[config.mk]
export PLATFORM = asap7
export DESIGN_NAME = pong_referee_flat
export DESIGN_NICKNAME = d
export VERILOG_FILES = /design/src/rtl/pong_pkg.sv /design/src/rtl/pong_referee_if.sv /design/src/rtl/pong_collision_detect.sv /design/src/rtl/pong_referee.sv /design/src/flat_wrapper.sv
export SDC_FILE = /design/constraint.sdc
export NUM_CORES = 1
export LEC_CHECK = 0
export ABC_AREA = 1
export BUFFER_PORTS_ARGS = -buffer_cell BUFx3_ASAP7_75t_R
export CORE_UTILIZATION = 65
export CORNER = BC
export CTS_CLUSTER_SIZE = 10
export DETAILED_ROUTE_END_ITERATION = 12
export PLACE_DENSITY = 0.95
export SYNTH_ARGS = -nofsm -noshare
export SYNTH_HDL_FRONTEND = slang
export SYNTH_SLANG_ARGS = --single-unit
[constraint.sdc]
# times in ps, capacitances in fF
create_clock -name clock -period 710 [get_ports clock]
set_clock_uncertainty 20 [all_clocks]
set_input_delay 35.5 -clock clock [delete_from_list [all_inputs] [get_ports clock]]
set_output_delay 35.5 -clock clock [all_outputs]
set_load 0.5 [all_outputs]
[src/rtl/pong_pkg.sv]
// Shared Pong definitions: bounce command codes, screen/paddle geometry and
// the referee state encoding.
package pong_pkg;

  typedef logic [1:0] bounce_t;

  localparam bounce_t BOUNCE_NONE   = 2'b00;
  localparam bounce_t BOUNCE_PADDLE = 2'b01;
  localparam bounce_t BOUNCE_WALL   = 2'b10;
  localparam bounce_t BOUNCE_SCORE  = 2'b11;

  localparam int unsigned SCREEN_X_DEF      = 640;
  localparam int unsigned SCREEN_Y_DEF      = 480;
  localparam int unsigned PADDLE_W_DEF      = 8;
  localparam int unsigned PADDLE_H_DEF      = 64;
  localparam int unsigned LEFT_PADDLE_X_DEF = 16;
  localparam int unsigned RIGHT_PADDLE_X_DEF = 616;
  localparam int unsigned BALL_SPEED_DEF    = 5;
  localparam int unsigned WIN_SCORE_DEF     = 9;

  // Coordinates at or above this value are a 10-bit underflow past zero.
  localparam logic [9:0] UNDERFLOW_LIMIT = 10'd1000;

  typedef enum logic [1:0] {
    PLAY      = 2'd0,
    HOLD      = 2'd1,
    SERVE     = 2'd2,
    GAME_OVER = 2'd3
  } ref_state_t;

endpackage

[src/rtl/pong_referee_if.sv]
// Signal bundle between the referee, the ball/paddle FSMs and the score overlay.
interface pong_referee_if;
  import pong_pkg::*;

  logic       restart;
  logic [9:0] pos_x;
  logic [9:0] pos_y;
  logic [7:0] size_x;
  logic [7:0] size_y;
  logic [9:0] left_pad_y;
  logic [9:0] right_pad_y;
  bounce_t    bounce;
  logic [3:0] score_left;
  logic [3:0] score_right;
  logic       game_over;

  modport master (
    output restart, pos_x, pos_y, size_x, size_y, left_pad_y, right_pad_y,
    input  bounce, score_left, score_right, game_over
  );

  modport slave (
    input  restart, pos_x, pos_y, size_x, size_y, left_pad_y, right_pad_y,
    output bounce, score_left, score_right, game_over
  );

endinterface

[src/rtl/pong_collision_detect.sv]
// Purely combinational geometry tests: goals on either side, paddle contact
// and wall contact for the current ball box. All sums are 11 bits wide.
module pong_collision_detect
  import pong_pkg::*;
#(
  parameter int unsigned SCREEN_X       = SCREEN_X_DEF,
  parameter int unsigned SCREEN_Y       = SCREEN_Y_DEF,
  parameter int unsigned PADDLE_W       = PADDLE_W_DEF,
  parameter int unsigned PADDLE_H       = PADDLE_H_DEF,
  parameter int unsigned LEFT_PADDLE_X  = LEFT_PADDLE_X_DEF,
  parameter int unsigned RIGHT_PADDLE_X = RIGHT_PADDLE_X_DEF
) (
  input  logic [9:0] pos_x,
  input  logic [9:0] pos_y,
  input  logic [7:0] size_x,
  input  logic [7:0] size_y,
  input  logic [9:0] left_pad_y,
  input  logic [9:0] right_pad_y,
  output logic       goal_l,
  output logic       goal_r,
  output logic       hit,
  output logic       wall
);

  localparam logic [10:0] EDGE_X     = 11'(SCREEN_X);
  localparam logic [10:0] EDGE_Y     = 11'(SCREEN_Y);
  localparam logic [10:0] PAD_H      = 11'(PADDLE_H);
  localparam logic [10:0] LEFT_FACE  = 11'(LEFT_PADDLE_X + PADDLE_W);
  localparam logic [10:0] RIGHT_FACE = 11'(RIGHT_PADDLE_X);

  logic [10:0] ball_right;
  logic [10:0] ball_bottom;
  logic [10:0] ball_top;
  logic [10:0] ball_left;
  logic [10:0] lpad_top;
  logic [10:0] rpad_top;
  logic        hit_l;
  logic        hit_r;

  assign ball_left   = {1'b0, pos_x};
  assign ball_top    = {1'b0, pos_y};
  assign ball_right  = ball_left + {3'b000, size_x};
  assign ball_bottom = ball_top + {3'b000, size_y};
  assign lpad_top    = {1'b0, left_pad_y};
  assign rpad_top    = {1'b0, right_pad_y};

  assign goal_l = (pos_x == '0) || (pos_x >= UNDERFLOW_LIMIT);
  assign goal_r = !goal_l && (ball_right >= EDGE_X);

  assign hit_l = (ball_left == LEFT_FACE) && (ball_bottom > lpad_top) &&
                 (ball_top < lpad_top + PAD_H);
  assign hit_r = (ball_right == RIGHT_FACE) && (ball_bottom > rpad_top) &&
                 (ball_top < rpad_top + PAD_H);
  assign hit   = hit_l || hit_r;

  assign wall = (pos_y == '0) || (pos_y >= UNDERFLOW_LIMIT) || (ball_bottom >= EDGE_Y);

endmodule

[src/rtl/pong_referee.sv]
// Pong referee: classifies collisions/goals, holds each bounce command for one
// ball move period, and keeps the scores and game-over condition.
module pong_referee
  import pong_pkg::*;
#(
  parameter int unsigned SCREEN_X       = SCREEN_X_DEF,
  parameter int unsigned SCREEN_Y       = SCREEN_Y_DEF,
  parameter int unsigned PADDLE_W       = PADDLE_W_DEF,
  parameter int unsigned PADDLE_H       = PADDLE_H_DEF,
  parameter int unsigned LEFT_PADDLE_X  = LEFT_PADDLE_X_DEF,
  parameter int unsigned RIGHT_PADDLE_X = RIGHT_PADDLE_X_DEF,
  parameter int unsigned BALL_SPEED     = BALL_SPEED_DEF,
  parameter int unsigned WIN_SCORE      = WIN_SCORE_DEF
) (
  input  logic           clock,
  input  logic           reset,
  pong_referee_if.slave  bus
);

  localparam logic [7:0] HOLD_CLOCKS = 8'(BALL_SPEED);
  localparam logic [3:0] WIN         = 4'(WIN_SCORE);

  logic goal_l, goal_r, hit, wall;

  pong_collision_detect #(
    .SCREEN_X       (SCREEN_X),
    .SCREEN_Y       (SCREEN_Y),
    .PADDLE_W       (PADDLE_W),
    .PADDLE_H       (PADDLE_H),
    .LEFT_PADDLE_X  (LEFT_PADDLE_X),
    .RIGHT_PADDLE_X (RIGHT_PADDLE_X)
  ) u_detect (
    .pos_x       (bus.pos_x),
    .pos_y       (bus.pos_y),
    .size_x      (bus.size_x),
    .size_y      (bus.size_y),
    .left_pad_y  (bus.left_pad_y),
    .right_pad_y (bus.right_pad_y),
    .goal_l      (goal_l),
    .goal_r      (goal_r),
    .hit         (hit),
    .wall        (wall)
  );

  ref_state_t state, state_n;
  logic [7:0] timer, timer_n;
  bounce_t    code, code_n;
  bounce_t    bounce_q, bounce_n;
  logic [3:0] score_l, score_l_n;
  logic [3:0] score_r, score_r_n;
  logic       over_q, over_n;

  always_ff @(posedge clock or posedge reset) begin
    if (reset) begin
      state    <= PLAY;
      timer    <= '0;
      code     <= BOUNCE_NONE;
      bounce_q <= BOUNCE_NONE;
      score_l  <= '0;
      score_r  <= '0;
      over_q   <= 1'b0;
    end else begin
      state    <= state_n;
      timer    <= timer_n;
      code     <= code_n;
      bounce_q <= bounce_n;
      score_l  <= score_l_n;
      score_r  <= score_r_n;
      over_q   <= over_n;
    end
  end

  always_comb begin
    state_n   = state;
    timer_n   = timer;
    code_n    = code;
    score_l_n = score_l;
    score_r_n = score_r;

    unique case (state)
      PLAY: begin
        if (goal_l || goal_r) begin
          if (goal_l) score_r_n = score_r + 4'd1;
          else        score_l_n = score_l + 4'd1;
          if ((goal_l ? score_r_n : score_l_n) == WIN) begin
            state_n = GAME_OVER;
          end else begin
            state_n = SERVE;
            timer_n = HOLD_CLOCKS;
          end
        end else if (hit || wall) begin
          state_n = HOLD;
          code_n  = hit ? BOUNCE_PADDLE : BOUNCE_WALL;
          timer_n = HOLD_CLOCKS;
        end
      end
      HOLD, SERVE: begin
        timer_n = timer - 8'd1;
        if (timer == 8'd1) state_n = PLAY;
      end
      GAME_OVER: begin
        if (bus.restart) begin
          score_l_n = '0;
          score_r_n = '0;
          state_n   = SERVE;
          timer_n   = HOLD_CLOCKS;
        end
      end
      default: state_n = PLAY;
    endcase

    // Outputs are registered from the next state so they align with it.
    unique case (state_n)
      HOLD:            bounce_n = code_n;
      SERVE, GAME_OVER: bounce_n = BOUNCE_SCORE;
      default:         bounce_n = BOUNCE_NONE;
    endcase
    over_n = (state_n == GAME_OVER);
  end

  assign bus.bounce      = bounce_q;
  assign bus.score_left  = score_l;
  assign bus.score_right = score_r;
  assign bus.game_over   = over_q;

endmodule

[src/flat_wrapper.sv]
// flat-port wrapper written by rule: the top's interface ports become plain ports
module pong_referee_flat import pong_pkg::*;
#(
  parameter int unsigned SCREEN_X       = SCREEN_X_DEF,
  parameter int unsigned SCREEN_Y       = SCREEN_Y_DEF,
  parameter int unsigned PADDLE_W       = PADDLE_W_DEF,
  parameter int unsigned PADDLE_H       = PADDLE_H_DEF,
  parameter int unsigned LEFT_PADDLE_X  = LEFT_PADDLE_X_DEF,
  parameter int unsigned RIGHT_PADDLE_X = RIGHT_PADDLE_X_DEF,
  parameter int unsigned BALL_SPEED     = BALL_SPEED_DEF,
  parameter int unsigned WIN_SCORE      = WIN_SCORE_DEF
)
  (clock, reset, bus_restart, bus_pos_x, bus_pos_y, bus_size_x, bus_size_y, bus_left_pad_y, bus_right_pad_y, bus_bounce, bus_score_left, bus_score_right, bus_game_over);
  pong_referee_if bus_i ();
  input  logic clock;
  input  logic reset;
  input wire logic [$bits(bus_i.restart)-1:0] bus_restart;
  input wire logic [$bits(bus_i.pos_x)-1:0] bus_pos_x;
  input wire logic [$bits(bus_i.pos_y)-1:0] bus_pos_y;
  input wire logic [$bits(bus_i.size_x)-1:0] bus_size_x;
  input wire logic [$bits(bus_i.size_y)-1:0] bus_size_y;
  input wire logic [$bits(bus_i.left_pad_y)-1:0] bus_left_pad_y;
  input wire logic [$bits(bus_i.right_pad_y)-1:0] bus_right_pad_y;
  output wire logic [$bits(bus_i.bounce)-1:0] bus_bounce;
  output wire logic [$bits(bus_i.score_left)-1:0] bus_score_left;
  output wire logic [$bits(bus_i.score_right)-1:0] bus_score_right;
  output wire logic [$bits(bus_i.game_over)-1:0] bus_game_over;
  assign bus_i.restart = bus_restart;
  assign bus_i.pos_x = bus_pos_x;
  assign bus_i.pos_y = bus_pos_y;
  assign bus_i.size_x = bus_size_x;
  assign bus_i.size_y = bus_size_y;
  assign bus_i.left_pad_y = bus_left_pad_y;
  assign bus_i.right_pad_y = bus_right_pad_y;
  assign bus_bounce = bus_i.bounce;
  assign bus_score_left = bus_i.score_left;
  assign bus_score_right = bus_i.score_right;
  assign bus_game_over = bus_i.game_over;
  pong_referee #(.SCREEN_X(SCREEN_X), .SCREEN_Y(SCREEN_Y), .PADDLE_W(PADDLE_W), .PADDLE_H(PADDLE_H), .LEFT_PADDLE_X(LEFT_PADDLE_X), .RIGHT_PADDLE_X(RIGHT_PADDLE_X), .BALL_SPEED(BALL_SPEED), .WIN_SCORE(WIN_SCORE)) u_core (.clock(clock), .reset(reset), .bus(bus_i));
endmodule
==> impl_metrics.env, run 1 <==
export IMPL_outcome="finished clean"
export IMPL_hp_class="input pin to async pin"
export IMPL_drive_gt1_frac=0.223
export IMPL_grt_overflow_total=0
export IMPL_die_area_um2=146
export IMPL_critical_path_depth=24
export IMPL_critical_path_endpoint="u_core.timer[3]"
export IMPL_cap_violations=0
export IMPL_clock_latency_ps=37
export IMPL_ys_warn_count=1
export IMPL_routed_wl_m3_um=694
export IMPL_synth_distinct_cells=38
export IMPL_crit_path_end_kind="flip-flop"
export IMPL_htreeDepth=1
export IMPL_fmax_mhz=2660
export IMPL_clockBufferDepth=2
export IMPL_place_congestion=0.530
export IMPL_slew_viol_final=0
export IMPL_postRouteAntennaNets=0
export IMPL_finalCritPeriodShare=0.530
export IMPL_port_buffers=69
export IMPL_n_antenna_cell=0
export IMPL_avgSynthCellArea_um2=0.106
export IMPL_nNetsFinal=769
export IMPL_routed_wl_um=1200
export IMPL_powerDensity_mw_per_mm2=2850
export IMPL_core_area_um2=100
export IMPL_place_worst_setup_slack_ps=297
export IMPL_firstDrtPassIters=2
export IMPL_rsz0062_at_grt="no"
export IMPL_grt_start_max_net_pins=24
export IMPL_crit_path_start="bus_pos_x[3]"
export IMPL_dieHeight_um=12.1
export IMPL_start_kind="input pin"
export IMPL_dp_final_hpwl_um=1100
export IMPL_io_pins=70
export IMPL_rr_startpoint="u_core.bus.score_right[0]"
export IMPL_cts_root_buf="BUFx2"
export IMPL_die_x_um=12.1
export IMPL_first_iter_violations=89
export IMPL_required_ps=713
export IMPL_start_util=0.661
export IMPL_r2r_slack_ps=464
export IMPL_grt_usage=0.103
export IMPL_grt_pass1_wl_um=2090
export IMPL_syn_inst=626
export IMPL_vias=5147
export IMPL_timing_critical_path_mode_cell="NAND2x1"
export IMPL_syn2layout_area_growth_pct=12.2
export IMPL_cts_tree="built"
export IMPL_critical_path_top_delay_family="simple AND/OR/NAND/NOR gates"
export IMPL_max_slew_margin=0.560
export IMPL_setup_viol=0
export IMPL_rr_worst_depth=11
export IMPL_drc=0
export IMPL_path_max_fanout=5
export IMPL_slowest_stage="XNOR2x2"
export IMPL_post_route_min_period_ps=377
export IMPL_reg2reg_to="u_core.timer[2]"
export IMPL_wl_per_cell_um=1.54
export IMPL_slowest_delay_ps=31
export IMPL_synth_seq_cells=23
export IMPL_yosysSeqAreaShare=0.132
export IMPL_leakage_uw=0.0451
export IMPL_hold_ws_ps=6.53
export IMPL_cts_made_buffers=3
export IMPL_netlist_area_um2=66.3
export IMPL_setup_tns_ps=0
export IMPL_cts_resized=0
export IMPL_hold_buffers=0
export IMPL_peakVddDrop_mv=1.65
export IMPL_critPathKind="input pin to flip-flop"
export IMPL_worst_slack_ps=333
export IMPL_worst_slew_pin_slew_ps=141
export IMPL_path_cells="BUFx3 -> NAND2x1 -> INVx1 -> NOR2x1 -> NAND2x1 -> OAI21x1 -> AND2x2 -> INVx1 -> AO22x1 -> FAx1 -> XNOR2x2 -> NAND2x1 -> NOR2x1 -> NAND2x1 -> NOR3x1 -> NAND3x1 -> NOR3x1 -> NAND2x1 -> AOI21x1 -> OAI21x1 -> NAND3x1 -> NAND2x1 -> AOI21x1 -> OAI21x1"
export IMPL_rows=37
export IMPL_grt_pass1_vias=5119
export IMPL_worst_path_buf_inv=3
export IMPL_via_per_inst=6.59
export IMPL_crit_arrival_ps=380
export IMPL_clkTransAtPathRegs_ps=30
export IMPL_wl_m2_um=383
export IMPL_dr_wl_m4_um=87
export IMPL_cts_setup_buffers=0
export IMPL_numClockSinks=23
export IMPL_finalHoldViolCount=0
==> cells in the final DEF, fill, tap and decap left out, drive strengths merged, types with 14 or more instances in the layout <==
cell / n
AND3: 14
NAND2: 105
NOR2: 89
BUF: 72
AND2: 17
AO21: 23
XOR2: 29
OAI21: 67
AOI21: 54
TIEHI: 23
INV: 115
DFFASRHQN: 23
XNOR2: 15
==> how the worst min path moves through the flow <==
stage	startpoint	to	slack, ps	depth (start not counted)
after floorplan	u_core.timer[5]	u_core.timer[5]	19	1
after global placement	u_core.timer[5]	u_core.timer[5]	20	1
after detailed placement	u_core.timer[5]	u_core.timer[5]	21	1
after CTS	reset	u_core.timer[5]	7	2
after global routing	reset	u_core.timer[2]	9	2
final	reset	u_core.timer[5]	7	2
==> sequential cells by signal, indices dropped and copies added, names as in the netlist <==
| register | flops |
|---|---|
| u_core.bus.bounce | 2 |
| u_core.bus.game_over | 1 |
| u_core.bus.score_left | 4 |
| u_core.bus.score_right | 4 |
| u_core.code | 2 |
| u_core.state | 2 |
| u_core.timer | 8 |
==> Yosys cell counts <==
cell | instances | share of area
NOR3x1 | 5 | 0.012
AO21x1 | 22 | 0.029
AND2x2 | 16 | 0.021
NAND2x2 | 5 | 0.011
TIEHIx1 | 1 | 0.00066
AO22x1 | 7 | 0.014
AOI22x1 | 4 | 0.0088
BUFx3 | 1 | 0.0013
INVx1 | 113 | 0.075
OAI22x1 | 5 | 0.011
BUFx2 | 8 | 0.0088
XOR2x2 | 27 | 0.065
AND4x1 | 3 | 0.0046
NOR2x2 | 2 | 0.0044
OA21x2 | 11 | 0.017
OA211x2 | 1 | 0.0018
BUFx6f | 5 | 0.011
AO21x2 | 1 | 0.0015
OR2x2 | 6 | 0.0079
MAJx2 | 1 | 0.0020
OAI21x1 | 67 | 0.12
AND2x4 | 1 | 0.0022
INVx2 | 1 | 0.00088
AND5x1 | 3 | 0.0053
AOI21x1 | 54 | 0.095
OR4x1 | 2 | 0.0031
NAND2x1 | 100 | 0.13
XNOR2x2 | 13 | 0.031
AND3x1 | 14 | 0.018
XNOR2x1 | 2 | 0.0053
AOI211x1 | 2 | 0.0053
XOR2x1 | 2 | 0.0053
FAx1 | 2 | 0.0062
NOR2x1 | 87 | 0.11
AO32x1 | 5 | 0.0088
DFFASRHQNx1 | 23 | 0.13
OR5x1 | 1 | 0.0018
NAND3x1 | 3 | 0.0073
==> per-stage QoR <==
stage / std cells / power (uW) / cell area, um2 / utilization
after floorplan: 648 / 167 / 67.3 / -
final: 781 / 212 / 74.4 / 0.741
after CTS: 781 / 212 / 74.4 / 0.741
after global placement: 777 / 187 / 74.1 / 0.738
after global routing: 781 / 220 / 74.4 / 0.741
after detailed placement: 777 / 190 / 74.1 / 0.738
==> final cells by class <==
cell class	instances	area [um2]
flip-flops and latches	23	8.72
clock inverters	1	0.0875
fillers	516	26.0
multi-input cells	474	51.1
tie cells	23	1.01
repair buffers	69	6.04
clock buffers	3	0.219
well taps	74	2.16
inverters	114	5.00
==> layer usage <==
metal	part of all wire	track usage	up-vias
M5	0.031	0.0226	0
M1	-	-	2130
M4	0.072	0.0176	48
M6	0	0	0
M2	0.32	0.202	2733
M7	0	0	-
M3	0.58	0.249	236
==> logic make-up after synthesis <==
kind of cell	share of synthesized area
other	0.000660
xor gates and xnor gates	0.107
buffers and inverters	0.0965
DFF	0.132
and+or+nand+nor	0.346
adders and majority gates	0.00814
AOI/OAI and AO/OA	0.310
==> power breakdown <==
group	switching, uW	internal, uW
logic	93.4	61.8
clock network	16.1	6.77
registers	0.294	33.6
total	110	102
(Power assumes the default switching activity.)
==> run 2, diff against run 1 <==
--- a/config.mk
+++ b/config.mk
@@ -5,13 +5,13 @@
 export SDC_FILE = /design/constraint.sdc
 export NUM_CORES = 1
 export LEC_CHECK = 0
-export ABC_AREA = 1
+export ABC_AREA = 0
 export BUFFER_PORTS_ARGS = -buffer_cell BUFx3_ASAP7_75t_R
-export CORE_UTILIZATION = 65
+export CORE_UTILIZATION = 53
 export CORNER = BC
 export CTS_CLUSTER_SIZE = 10
 export DETAILED_ROUTE_END_ITERATION = 12
-export PLACE_DENSITY = 0.95
+export PLACE_DENSITY = 0.89
 export SYNTH_ARGS = -nofsm -noshare
 export SYNTH_HDL_FRONTEND = slang
 export SYNTH_SLANG_ARGS = --single-unit
==> constraint.sdc (replaced) <==
# times in ps, capacitances in fF
create_clock -name clock -period 333 [get_ports clock]
set_clock_uncertainty 20 [all_clocks]
set_input_delay 16.65 -clock clock [delete_from_list [all_inputs] [get_ports clock]]
set_output_delay 16.65 -clock clock [all_outputs]
set_load 0.5 [all_outputs]
==> impl_metrics.env, run 2 <==
export IMPL_outcome="complete, but fails checks"
export IMPL_violations="setup timing"
export IMPL_dieHeight_um=11.8
export IMPL_slew_viol_final=0
export IMPL_finalInstanceArea_um2=64.5
export IMPL_routed_wl_um=1090
export IMPL_rows=36
export IMPL_worst_slack_ps=-8.71
export IMPL_fmax_mhz=2930
export IMPL_syn2layout_area_growth_pct=25.7
export IMPL_grt_start_max_net_pins=24
export IMPL_place_worst_setup_slack_ps=-69.2
export IMPL_wl_per_cell_um=1.72
export IMPL_die_x_um=11.8
export IMPL_htreeDepth=1
export IMPL_cap_violations=0
export IMPL_drive_gt1_frac=0.481
export IMPL_synth_commonest_cells="INVx1 (61), AO21x1 (32), XNOR2x2 (24)"
export IMPL_grt_pass1_wl_um=1830
export IMPL_clkTransAtPathRegs_ps=29
export IMPL_power_switching_uw=314
export IMPL_postRouteAntennaNets=0
export IMPL_nNetsFinal=621
export IMPL_cts_root_buf="BUFx2"
export IMPL_grt_usage=0.0973
export IMPL_dpl_cell_area_um2=62.8
export IMPL_clock_latency_ps=37
export IMPL_largest_register_ffs=8
export IMPL_yosysSeqAreaShare=0.170
export IMPL_rsz0062_at_grt="yes"
export IMPL_start_util=0.540
export IMPL_p_int_uw=471
export IMPL_synth_distinct_cells=46
export IMPL_synth_top_cell_by_area="DFFASRHQNx1"
export IMPL_powerDensity_mw_per_mm2=12200
export IMPL_first_iter_violations=129
export IMPL_finalHoldViolCount=0
export IMPL_synth_area_leaders="DFFASRHQNx1 (17%), XNOR2x2 (7.5%), AO21x1 (5.5%)"
export IMPL_core_area_um2=95.0
export IMPL_final_common_cell="BUFx3"
export IMPL_die_area_um2=140
export IMPL_dp_final_hpwl_um=937
export IMPL_wl_m2_um=332
export IMPL_multi_input_area_um2=38.8
export IMPL_setup_viol=8
export IMPL_cts_tree="built"
export IMPL_regMostFlops="u_core.timer"
export IMPL_rr_worst_depth=7
export IMPL_netlist_area_um2=51.3
export IMPL_crit_arrival_ps=355
export IMPL_peakVddDrop_mv=5.70
export IMPL_start_kind="input pin"
export IMPL_port_buffers=69
export IMPL_avgSynthCellArea_um2=0.120
export IMPL_clockBufferDepth=2
export IMPL_vias=4383
export IMPL_grt_overflow_total=0
export IMPL_cts_made_buffers=3
export IMPL_crit_path_end_kind="flip-flop"
export IMPL_path_max_fanout=8
export IMPL_via_per_inst=6.95
export IMPL_hp_class="input pin to async pin"
export IMPL_combPwrFrac=0.667
export IMPL_dr_wl_m4_um=91
export IMPL_required_ps=347
export IMPL_worst_slew_pin_slew_ps=136
export IMPL_numClockSinks=23
export IMPL_yosysMostFrequentCell="INVx1"
export IMPL_synth_seq_cells=23
export IMPL_pwr_share_clk=0.083
export IMPL_grt_pass1_vias=4329
export IMPL_drc=0
export IMPL_pwr_share_seq=0.250
export IMPL_layout_common_cells="BUFx3 (113), INVx1 (60), AO21x1 (31), XNOR2x2 (24)"
export IMPL_synthDominantCellAreaShare=0.170
export IMPL_io_pins=70
export IMPL_max_slew_margin=0.574
export IMPL_critPathKind="input pin to flip-flop"
export IMPL_leakage_uw=0.0405
export IMPL_seq_area_um2=8.72
export IMPL_place_congestion=0.561
export IMPL_finalCritPeriodShare=1.03
export IMPL_hold_ws_ps=0.986
export IMPL_synth_main_ff_cell="DFFASRHQNx1"
export IMPL_n_antenna_cell=0
export IMPL_post_route_min_period_ps=342
export IMPL_syn_inst=428
export IMPL_swShare=0.400
export IMPL_ys_warn_count=1
export IMPL_async_flop_share=1.00
export IMPL_finalPower_uw=786
export IMPL_firstDrtPassIters=4
export IMPL_routed_wl_m3_um=612
export IMPL_n_fill_cell=471
run 2: layout make-up:
type | count | share of cell area
well taps | 72 | 0.0326
tie cells | 23 | 0.0156
repair buffers | 121 | 0.167
clock buffers | 4 | 0.00701
multi-input cells | 327 | 0.601
flip-flops and latches | 23 | 0.135
inverters | 61 | 0.0416
run 2: stage by stage:
stage | utilization | instances | setup TNS, ps
2_1_floorplan | - | 450 | -500
3_3_place_gp | 0.661 | 617 | -597
3_5_place_dp | 0.661 | 617 | -695
4_1_cts | 0.678 | 630 | -19.9
5_1_grt | 0.679 | 631 | -71.4
6_report | 0.679 | 631 | -26.3
run 2: final timing paths:
| kind | startpoint | to | slack, ps |
|---|---|---|---|
| worst max-delay path | bus_size_x[0] | u_core.timer[3] | -9 |
| worst min-delay path | reset | u_core.bus.bounce[1] | 1 |
| worst max register to register | u_core.bus.score_left[0] | u_core.timer[3] | 104 |
| worst min register to register | u_core.code[0] | u_core.code[0] | 18 |
| max in group asynchronous | reset | u_core.timer[5] | 270 |
| min in group clock | bus_restart | u_core.bus.score_left[1] | 8 |
run 2: power groups by stage:
stage | clock network [uW] | logic, uW | registers (uW)
floorplan | 0 | 419 | 181
global placement | 0 | 503 | 198
detailed placement | 0 | 515 | 199
CTS | 65.3 | 523 | 196
global route | 67.4 | 546 | 200
finish | 64.9 | 524 | 196
run 2: cell families after synthesis:
logic type / share of synthesized area
AOI/OAI and AO/OA: 0.321
xor gates and xnor gates: 0.130
adders and majority gates: 0.0514
buffers and inverters: 0.0785
DFF: 0.170
other: 0.000853
and+or+nand+nor: 0.249
run 2: metal layers:
layer	vias up	global-route usage	share of wire
M4	57	0.0221	0.084
M2	2347	0.180	0.31
M1	1758	-	-
M6	0	0	0
M3	221	0.236	0.56
M7	-	0	0
M5	0	0.0286	0.045
run 2: worst max-delay path, stage by stage:
cell and delay, ps:
BUFx12f 10, AND3x4 19, OA221x2 27, AOI211x1 14, MAJx2 20, MAJx2 17, MAJx2 19, FAx1 36
AO221x1 26, OR3x1 20, OR4x1 22, AO221x1 23, AO211x2 19, AO31x2 13, AO21x2 24, AO221x2 27
run 2: timing repair:
| item | in CTS | in global routing |
|---|---|---|
| resized for setup | 7 | 1 |
| setup buffers | 4 | 1 |
| endpoints found under the hold margin | 31 | 0 |
| pin swaps | 3 | 1 |
| gates cloned | 0 | 0 |
| hold buffers | 5 | 0 |
| setup endpoints to repair | 10 | 10 |
